## src/rtl/msg_modulator.sv

```systemverilog
// msg_modulator: turns a serial message bit stream into 8-bit DAC samples
// using ASK, FSK or BPSK on a sine carrier taken from a 10-bit phase
// accumulator and a quarter-wave sine table.
//
// Ports:
//   clk        system clock, rising edge
//   rst        asynchronous, active-high reset
//   msg_bit    serial message bit (held for one bit period)
//   valid      frame-active qualifier
//   mod_sel    00 ASK, 01 FSK, 10 BPSK, 11 reserved (midscale output)
//   dac_out    unsigned DAC sample, 128 = midscale
//   out_valid  dac_out carries a frame sample (valid delayed one clk)
//   frame_done one-clk pulse after a frame ends
module msg_modulator #(
  parameter logic [9:0] F0_STEP = 10'd1,
  parameter logic [9:0] F1_STEP = 10'd2
) (
  input  logic       clk,
  input  logic       rst,
  input  logic       msg_bit,
  input  logic       valid,
  input  logic [1:0] mod_sel,
  output logic [7:0] dac_out,
  output logic       out_valid,
  output logic       frame_done
);

  localparam int unsigned PHASE_W = 10;
  localparam int unsigned ADDR_W  = 8;
  localparam int unsigned DAC_W   = 8;

  localparam logic [1:0] MODE_ASK  = 2'b00;
  localparam logic [1:0] MODE_FSK  = 2'b01;
  localparam logic [1:0] MODE_BPSK = 2'b10;

  localparam logic [DAC_W-1:0] MIDSCALE = 8'd128;

  // round(127*sin(2*pi*i/256)) for i = 0..63
  localparam logic [6:0] QSIN [64] = '{
    7'd0,   7'd3,   7'd6,   7'd9,   7'd12,  7'd16,  7'd19,  7'd22,
    7'd25,  7'd28,  7'd31,  7'd34,  7'd37,  7'd40,  7'd43,  7'd46,
    7'd49,  7'd51,  7'd54,  7'd57,  7'd60,  7'd63,  7'd65,  7'd68,
    7'd71,  7'd73,  7'd76,  7'd78,  7'd81,  7'd83,  7'd85,  7'd88,
    7'd90,  7'd92,  7'd94,  7'd96,  7'd98,  7'd100, 7'd102, 7'd104,
    7'd106, 7'd107, 7'd109, 7'd111, 7'd112, 7'd113, 7'd115, 7'd116,
    7'd117, 7'd118, 7'd120, 7'd121, 7'd122, 7'd122, 7'd123, 7'd124,
    7'd125, 7'd125, 7'd126, 7'd126, 7'd126, 7'd127, 7'd127, 7'd127
  };

  logic [PHASE_W-1:0] phase;
  logic [1:0]         mode_r;

  logic [PHASE_W-1:0] step_c;
  logic [ADDR_W-1:0]  addr_c;
  logic [DAC_W-1:0]   sample_c;
  logic [DAC_W-1:0]   next_dac_c;

  // Full-wave sine from the quarter table; the second and fourth quadrants
  // read the table mirrored, and their idx=0 point is the 127 peak that the
  // 64-entry table does not hold.
  function automatic logic [DAC_W-1:0] sine(input logic [ADDR_W-1:0] a);
    logic [5:0] idx;
    logic [6:0] mag;
    idx = a[5:0];
    if (a[6]) begin
      if (idx == 6'd0) mag = 7'd127;
      else             mag = QSIN[6'd0 - idx];
    end else begin
      mag = QSIN[idx];
    end
    if (a[7]) sine = 8'(MIDSCALE - {1'b0, mag});
    else      sine = 8'(MIDSCALE + {1'b0, mag});
  endfunction

  // Phase step, table address (BPSK '0' adds half a turn) and sample select
  always_comb begin
    step_c     = F0_STEP;
    addr_c     = phase[9:2];
    next_dac_c = MIDSCALE;
    if (mode_r == MODE_FSK && msg_bit) step_c = F1_STEP;
    if (mode_r == MODE_BPSK && !msg_bit) addr_c = 8'(phase[9:2] + 8'd128);
    sample_c = sine(addr_c);
    case (mode_r)
      MODE_ASK:  next_dac_c = msg_bit ? sample_c : MIDSCALE;
      MODE_FSK:  next_dac_c = sample_c;
      MODE_BPSK: next_dac_c = sample_c;
      default:   next_dac_c = MIDSCALE;
    endcase
  end

  // Accumulator, mode capture while idle, and registered outputs
  always_ff @(posedge clk or posedge rst) begin
    if (rst) begin
      phase      <= '0;
      mode_r     <= MODE_ASK;
      dac_out    <= MIDSCALE;
      out_valid  <= 1'b0;
      frame_done <= 1'b0;
    end else begin
      out_valid  <= valid;
      frame_done <= out_valid & ~valid;
      if (valid) begin
        phase   <= PHASE_W'(phase + step_c);
        dac_out <= next_dac_c;
      end else begin
        phase   <= '0;
        mode_r  <= mod_sel;
        dac_out <= MIDSCALE;
      end
    end
  end

endmodule

```

## config.mk

```make
export PLATFORM = asap7
export DESIGN_NAME = msg_modulator
export DESIGN_NICKNAME = d
export VERILOG_FILES = /design/src/rtl/msg_modulator.sv
export SDC_FILE = /design/constraint.sdc
export NUM_CORES = 1
export LEC_CHECK = 0
export BUFFER_PORTS_ARGS = -buffer_cell BUFx2_ASAP7_75t_R
export CORE_MARGIN = 1
export CORE_UTILIZATION = 39
export CORNER = TC
export DETAILED_ROUTE_END_ITERATION = 16
export PLACE_DENSITY = 0.7
export SLEW_MARGIN = 15
export SYNTH_ARGS = -nofsm -noshare
export SYNTH_HDL_FRONTEND = slang
export SYNTH_SLANG_ARGS = --single-unit
```

## constraint.sdc

```tcl
# times in ps, capacitances in fF
create_clock -name clk -period 330 [get_ports clk]
set_input_delay 66 -clock clk [delete_from_list [all_inputs] [get_ports clk]]
set_output_delay 66 -clock clk [all_outputs]
set_load 1 [all_outputs]
```

==> results of run 1 <==
## timing repair
| item | CTS | global route |
|---|---|---|
| resized for setup | 9 | 4 |
| gates cloned | 1 | 1 |
| setup endpoints to repair | 7 | 7 |
| setup buffers | 9 | 2 |
| hold buffers | 0 | 0 |
| pin swaps | 7 | 0 |
| endpoints found under the hold margin | 0 | 0 |
## power by group
group          switching, W  internal (W)
clock network     0.0000234     0.0000196
logic             0.0000287     0.0000306
registers        0.00000176     0.0000528
## worst max-delay path: stages (launching register included)
cell and delay (ps):
DFFASRHQNx1 81, BUFx6f 33, OR2x2 28, OA21x2 24
AO221x1 29, OA211x2 35, OA22x2 30, OR5x1 51
AOI21x1 14, OA21x2 22
## final cells by class
type,instances,area share
multi-input cells,240,0.5184
inverters,26,0.02535
clock buffers,4,0.007958
repair buffers,108,0.2178
well taps,72,0.04244
tie cells,22,0.01945
flip-flops and latches,22,0.1686
## registers in the layout, indices dropped and copies added, names as in the netlist
name,flops
dac_out,8
frame_done,1
mode_r,2
out_valid,1
phase,10
## layer usage
metal,track usage,wire length [µm],vias to the layer above
M5,0.01138,13,0
M3,0.1663,455,242
M4,0.01215,103,12
M7,0,0,-
M1,-,-,1322
M2,0.1759,297,1837
M6,0,0,0
## logic make-up (layout without fill, tap and decap cells)
family / count (synthesis) / count (layout)
AND/OR/NAND/NOR: 122 / 122
AO/OA/AOI/OAI: 106 / 106
flip-flops: 22 / 22
buffers and inverters: 63 / 138
other: 1 / 22
XOR/XNOR: 12 / 12
## cells in the final DEF, fill, tap and decap left out, types with 4 or more instances in the layout
| cell type | instances |
|---|---|
| AOI21x1 | 5 |
| AO21x1 | 26 |
| OA211x2 | 8 |
| INVx1 | 22 |
| BUFx3 | 70 |
| AND3x1 | 19 |
| XNOR2x2 | 5 |
| OA21x2 | 23 |
| OR2x2 | 10 |
| AO32x1 | 11 |
| NAND2x1 | 18 |
| AND4x1 | 5 |
| OR4x1 | 4 |
| TIEHIx1 | 22 |
| AO221x1 | 6 |
| XOR2x2 | 6 |
| OAI21x1 | 8 |
| DFFASRHQNx1 | 22 |
| NOR2x1 | 16 |
| INVx3 | 4 |
| BUFx6f | 20 |
| AND2x2 | 20 |
| OR3x1 | 22 |
| BUFx2 | 18 |
## path summary, 6_finish.rpt
kind,from,endpoint,slack [ps],cells past startpoint
setup / recovery,phase[5],dac_out[5],-33,9
hold / removal,rst,dac_out[2],21,2
setup reg to reg,phase[5],dac_out[5],-33,9
hold reg to reg,out_valid,frame_done,54,1
max in group asynchronous,rst,phase[7],240,3
min in group clk,valid,out_valid,32,1
## per-stage QoR
step / setup WS (ps) / utilization / instance area [µm²] / instances
after floorplan: -12.12 / - / 40.05 / 347
after global placement: -27.96 / 0.4930 / 47.36 / 477
after detailed placement: -27.86 / 0.4930 / 47.36 / 477
after CTS: -30.76 / 0.5114 / 49.12 / 491
after global routing: -41.68 / 0.5150 / 49.47 / 494
final: -33.44 / 0.5150 / 49.47 / 494
==> flow_summary.yaml, run 1 <==
outcome:
  status: "complete, but fails checks"
  violations: "negative setup slack"
synthesis:
  ys_seq_area_frac: 0.2175
  ys_top_cells_by_count: "AO21x1, OA21x2, DFFASRHQNx1, INVx1, OR3x1"
  synth_top_cell_by_area: "DFFASRHQNx1"
  synth_xor_area_frac: 0.05057
  yosysUniqueCellTypes: 41
  async_flop_share: 1.000
  syn_area_per_cell_um2: 0.1176
  yosys-top-cells-area: "DFFASRHQNx1, OA21x2, AO21x1"
  synthFlopType: "DFFASRHQNx1"
  synthesis.area_um2: 38.35
  netlist.area_leader.share: 0.2175
  netlist_instances: 326
  synth-seq-cells: 22
  synth_adder_area_share: 0
  synth-compound-area-share: 0.3262
  synth_comb_area_leader: "compound AO/OA/AOI/OAI gates"
  yosysWarnings: 1
  synthSimpleGateAreaFrac: 0.2875
  yosysMostFrequentCell: "AO21x1"
global_route:
  grt_pass1_vias: 3075
  grt_max_degree: 19
  gr-total-overflow: 0
  grt_pass1_wl_um: 1414
  grtUsageTotal: 0.07613
timing:
  rsz0062_at_grt: "yes"
  fmax_mhz: 2752
  setup_violations: 7
  setup_ws_ps: -33.44
  worst_slew_pin_slew_ps: 62.88
  fin_crit_sh: 1.101
  finClkSkew_ps: 4.620
  final_hold_viol_count: 0
  relSlewSlack: 0.8035
  tns_ps: -193.7
  min_period_ps: 363.4
  slew_violations: 0
  whs_ps: 20.99
finish:
  nFillCells: 482
  multiInputGateArea_um2: 25.65
  syn_to_final_growth_pct: 29.01
  nets: 429
  seqCellArea_um2: 8.340
  drive_above_1_share: 0.4739
  antenna_cells: 0
route:
  drtPass1Iterations: 4
  drt_iter0_markers: 119
  ant_nets: 0
  via_per_inst: 6.909
  wl_per_cell_um: 1.761
  via_count: 3413
  drc: 0
  wl_um: 870
critical_path:
  required_ps: 364
  cp.arrival_ps: 397
  worstPathMaxFanout: 11
  end_kind: "flip-flop"
  critical_path_class: "flip-flop to flip-flop"
  cp-start-kind: "flip-flop"
floorplanning:
  start_util: 0.3992
  io-pin-count: 16
  rows: 36
  core-area_um2: 96.05
  dieArea_um2: 142.0
  die_h_um: 11.92
  dieWidth_um: 11.92
flow_run:
  cap_violations: 0
power_and_ir_drop:
  power.leakage_nw: 60.53
  finalPower_w: 0.0001569
  ir_drop_mv: 1.663
  p_per_area_mw_per_mm2: 3172
clock_network:
  cts.path.max_buffers: 2
  cts.htree.levels: 1
  clk_latency_ps: 48
  cts_buffers: 3
  path_clk_slew_ps: 37
  clock-sinks: 22
  cts_tree: "done"
  root_buffer: "BUFx2"
place:
  place_congestion: 0.5917
  io_buffer_count: 15
  hpwl_um: 639.5
min_path:
  hp-class: "primary input to asynchronous set/reset pin"
(Power assumes the default switching activity.)
==> run 2, diff against run 1 <==
BUFFER_PORTS_ARGS = -buffer_cell BUFx4_ASAP7_75t_R   (was -buffer_cell BUFx2_ASAP7_75t_R)
CORE_ASPECT_RATIO = 2   (was unset)
PLACE_DENSITY = 0.68   (was 0.7)
clock period = 370 ps   (was 330 ps; I/O delays follow)
==> run 2 against run 1 <==
Effect of this change: the flow still finishes with violations (negative setup slack); hold slack better by 16 ps; global-route usage down 0.24 points; setup slack better by 29 ps; via count down 4.8%; die area up 1.7%; clock skew down 0.86 ps; routed wire length up 5.1%; flip-flop and latch count unchanged; critical path depth up 1; first-iteration DRC count down 23%; core utilization down 2.0 points; sequential power down 10%.
==> flow_summary.yaml, run 2 (synthesis results as in run 1) <==
global_route:
  grt_pass1_vias: 2871
  grtUsageTotal: 0.07371
  gr-total-overflow: 0
  grt_max_degree: 28
  grt_pass1_wl_um: 1360
critical_path:
  cp_common_cell: "OA21x2"
  required_ps: 407
  cp_cell_sequence: "BUFx6f, BUFx12f, OR2x2, OA21x2, AO221x1, OA211x2, OA22x2, OR5x1, AOI21x1, OA21x2"
  critPathMaxStageDelay_ps: 73
  cp_num_buf_inv: 2
  cp.arrival_ps: 412
  worstPathMaxFanout: 6
  slowest_stage: "DFFASRHQNx1"
  end_kind: "flip-flop"
  critical_path_class: "flip-flop to flip-flop"
  cp-start-kind: "flip-flop"
  path_delay_family: "compound AO/OA/AOI/OAI gates"
floorplanning:
  start_util: 0.3998
  rows: 51
  io-pin-count: 16
  dieArea_um2: 144.4
  core-area_um2: 95.92
  die_h_um: 16.02
  dieWidth_um: 9.011
place:
  dp.cells: 466
  hpwl_um: 691.2
  dp_slack_ps: -2.771
  io_buffer_count: 15
  place_congestion: 0.5382
  dpl_cell_area_um2: 44.67
finish:
  mostFrequentLayoutCells: "BUFx3, AO21x1, OA21x2"
  regMostFlops: "phase"
  final_area_um2: 47.50
  nFillCells: 528
  largest_reg_flops: 10
  antenna_cells: 0
  layoutNonFillerInstCount: 488
  drive_above_1_share: 0.4275
  syn_to_final_growth_pct: 23.88
  top_regs: "phase: 10 flops, dac_out: 8 flops, mode_r: 2 flops"
  nets: 393
  final_common_cell: "BUFx3"
timing:
  setup_violations: 2
  setup_ws_ps: -4.806
  fmax_mhz: 2668
  fin_crit_sh: 1.013
  worst_slew_pin_slew_ps: 87.48
  whs_ps: 37.47
  rsz0062_at_grt: "yes"
  final_hold_viol_count: 0
  min_period_ps: 374.8
  slew_violations: 0
  relSlewSlack: 0.7266
  finClkSkew_ps: 3.756
clock_network:
  path_clk_slew_ps: 25
  cts.htree.levels: 1
  cts.path.max_buffers: 2
  clk_latency_ps: 54
  cts_buffers: 3
  cts_hold_buffers: 0
  root_buffer: "BUFx4"
  clock-sinks: 22
  cts_tree: "done"
power_and_ir_drop:
  finalPower_w: 0.0001423
  power.leakage_nw: 54.15
  p_per_area_mw_per_mm2: 2997
  ir_drop_mv: 1.205
route:
  wl_um: 914
  drt_iter0_markers: 92
  via_per_inst: 6.660
  drtPass1Iterations: 3
  via_count: 3250
  drc: 0
  wl_per_cell_um: 1.873
  ant_nets: 0
flow_run:
  cap_violations: 0
outcome:
  status: "complete, but fails checks"
  violations: "negative setup slack"
min_path:
  hp-class: "primary input to flip-flop"
## run 2: cell count changes in the layout (fill, tap and decap cells not counted), sizes merged
cell / before / now
BUF: 112 / 76
## run 2: cell type report
| type | count | area, µm² | share of cell area |
|---|---|---|---|
| clock buffers | 4 | 0.4811 | 0.01013 |
| inverters | 26 | 1.268 | 0.02670 |
| multi-input cells | 240 | 25.65 | 0.5399 |
| flip-flops and latches | 22 | 8.340 | 0.1756 |
| well taps | 102 | 2.974 | 0.06262 |
| tie cells | 22 | 0.9623 | 0.02026 |
| repair buffers | 72 | 7.829 | 0.1648 |
## run 2: stage by stage
| step | setup TNS (ps) | util |
|---|---|---|
| after floorplan | 0 | - |
| after global placement | -1.624 | 0.4657 |
| after detailed placement | -2.771 | 0.4657 |
| after CTS | -4.207 | 0.4765 |
| after global routing | -33.01 | 0.4952 |
| final | -5.073 | 0.4952 |
## run 2: worst reg2reg max path: stages (launching register included)
cell	delay (ps)
DFFASRHQNx1	73
BUFx6f	30
BUFx12f	20
OR2x2	27
OA21x2	23
AO221x1	30
OA211x2	36
OA22x2	31
OR5x1	52
AOI21x1	14
OA21x2	22
## run 2: path summary, 6_finish.rpt
kind                       cells past startpoint         end       from  slack (ps)
max in group asynchronous                      3  dac_out[7]        rst         276
hold / removal                                 1   out_valid      valid          37
hold reg to reg                                1  frame_done  out_valid          55
setup reg to reg                              10  dac_out[5]   phase[5]          -5
setup / recovery                              10  dac_out[5]   phase[5]          -5
min in group asynchronous                      3  dac_out[5]        rst          53
## run 2: power breakdown
part / total (W) / leakage (nW) / internal (W) / switching [W]
clock: 0.0000452 / 0.597 / 0.0000237 / 0.0000215
sequential: 0.0000490 / 3.36 / 0.0000473 / 0.00000170
combinational: 0.0000481 / 50.2 / 0.0000234 / 0.0000246
total: 0.000142 / 54.1 / 0.0000945 / 0.0000478
## run 2: repair_timing
action,4_1_cts,5_1_grt
setup buffers,5,10
endpoints found under the setup margin,3,6
cloned,0,3
gates resized for setup,0,12
pin swaps,0,5
## run 2: metal layers
metal / wire length [µm] / track usage
M7: 0 / 0
M6: 0 / 0
M5: 40 / 0.02920
M4: 57 / 0.005578
M3: 564 / 0.1859
M2: 252 / 0.1265
==> run 3, diff against run 2 <==
GPL_TIMING_DRIVEN = 0   (was unset)
==> run 3 against run 2 <==
Effect of this change: the run still ends with negative setup slack unresolved; fmax up 0.79%; register-to-register slack better by 3 ps; combinational power is 2% higher; cell count fell by 1.0%; sequential power about the same; non-clock buffer count down 5; die area is the same; largest cell class unchanged; largest power group unchanged; highest routed layer unchanged.
==> flow_summary.yaml, run 3 (synthesis results as in run 1) <==
finish:
  regMostFlops: "phase"
  syn_to_final_growth_pct: 21.90
  final_common_cell: "AO21x1"
  drive_above_1_share: 0.4226
  mostFrequentLayoutCells: "AO21x1, OA21x2, OR3x1, DFFASRHQNx1, TIEHIx1"
  largest_reg_flops: 10
  layoutNonFillerInstCount: 483
  antenna_cells: 0
  top_regs: "phase: 10 flops, dac_out: 8 flops, mode_r: 2 flops"
  nets: 388
floorplanning:
  dieWidth_um: 9.011
  rows: 51
  io-pin-count: 16
  start_util: 0.3998
  die_h_um: 16.02
  dieArea_um2: 144.4
  core-area_um2: 95.92
critical_path:
  cp-start-kind: "flip-flop"
  cp_common_cell: "BUFx3"
  worst-r2r-cell-count: 10
  critical_path_depth: 10
  cp_cell_sequence: "BUFx3, NOR2x1, AO31x2, AO221x1, AO21x1, AO32x1, BUFx3, OR4x1, OA211x2, OA21x2"
  critical_path_class: "flip-flop to flip-flop"
  worstPathMaxFanout: 6
  end_kind: "flip-flop"
  cp_num_buf_inv: 2
  path_delay_family: "compound AO/OA/AOI/OAI gates"
  required_ps: 419
  critPathMaxStageDelay_ps: 62
  slowest_stage: "DFFASRHQNx1"
  cp.arrival_ps: 421
timing:
  finClkSkew_ps: 3.524
  rsz0062_at_grt: "yes"
  worst_slew_pin_slew_ps: 179.7
  setup_violations: 1
  slew_violations: 0
  fmax_mhz: 2689
  min_period_ps: 371.9
  final_hold_viol_count: 0
  setup_ws_ps: -1.864
  fin_crit_sh: 1.005
  relSlewSlack: 0.4386
route:
  ant_nets: 0
  wl_um: 1021
  drtPass1Iterations: 4
  wl_per_cell_um: 2.114
  drt_iter0_markers: 93
  via_count: 3276
  via_per_inst: 6.783
  drc: 0
min_path:
  hold-path-cell-count: 1
  hp-class: "primary input to flip-flop"
clock_network:
  cts.htree.levels: 1
  root_buffer: "BUFx4"
  cts.path.max_buffers: 2
  cts_hold_buffers: 0
  clock-sinks: 22
  clk_latency_ps: 54
  path_clk_slew_ps: 25
  cts_tree: "done"
  cts_buffers: 3
place:
  place_congestion: 0.5989
  hpwl_um: 824.4
  dp.cells: 464
  io_buffer_count: 15
  dp_slack_ps: -12.36
global_route:
  gr-total-overflow: 0
  grt_pass1_vias: 3081
  grt_max_degree: 23
  grtUsageTotal: 0.08717
  grt_pass1_wl_um: 1550
outcome:
  status: "complete, but fails checks"
  violations: "negative setup slack"
power_and_ir_drop:
  power.leakage_nw: 51.83
  finalPower_w: 0.0001363
  p_per_area_mw_per_mm2: 2916
  ir_drop_mv: 0.8560
flow_run:
  cap_violations: 0
[run 3: cell count changes in the layout (fill, tap and decap cells not counted), moves of 2 or more]
| cell | before | now |
|---|---|---|
| BUFx4f | 0 | 4 |
| BUFx6f | 14 | 16 |
| BUFx3 | 38 | 20 |
| BUFx12f | 3 | 1 |
| BUFx2 | 2 | 11 |
| INVx3 | 1 | 5 |
[run 3: timing repair]
action / in CTS / in global routing
pin swaps: 3 / 8
setup buffers: 4 / 9
resized for setup: 27 / 13
setup endpoints to repair: 5 / 4
cloned: 1 / 1
[run 3: path summary, 6_finish.rpt]
| check | endpoint | slack [ps] | start |
|---|---|---|---|
| max reg2reg | dac_out[6] | -2 | phase[2] |
| max | dac_out[6] | -2 | phase[2] |
| max in group asynchronous | dac_out[7] | 227 | rst |
| min in group asynchronous | phase[9] | 68 | rst |
| min | out_valid | 26 | valid |
| min reg2reg | frame_done | 55 | out_valid |
[run 3: final cells by class]
cell class              count  area (µm²)
multi-input cells         240       25.65
flip-flops and latches     22       8.340
tie cells                  22      0.9623
repair buffers             30       2.974
clock inverters             1     0.07290
plain buffers              37       4.170
inverters                  26       1.298
clock buffers               3      0.3062
well taps                 102       2.974
fillers                   532       49.18
[run 3: report_power, final]
group	internal (W)	switching, W
Sequential	0.0000473	0.00000199
Combinational	0.0000238	0.0000255
Clock	0.0000159	0.0000218
Total	0.0000870	0.0000493
[run 3: through the flow]
step	setup TNS [ps]	util	instance area, µm²	hold slack, ps
final	-1.864	0.4873	46.74	25.70
after global routing	-27.77	0.4873	46.74	23.37
after CTS	0	0.4739	45.46	25.02
after detailed placement	-29.53	0.4563	43.77	56.59
after global placement	-20.46	0.4563	43.77	54.46
after floorplan	0	-	39.26	53.69
[run 3: layer usage]
layer	routed length, µm	GRT usage
M2	256	0.1302
M3	623	0.2181
M4	55	0.005578
M5	84	0.05867
M6	0	0
M7	0	0
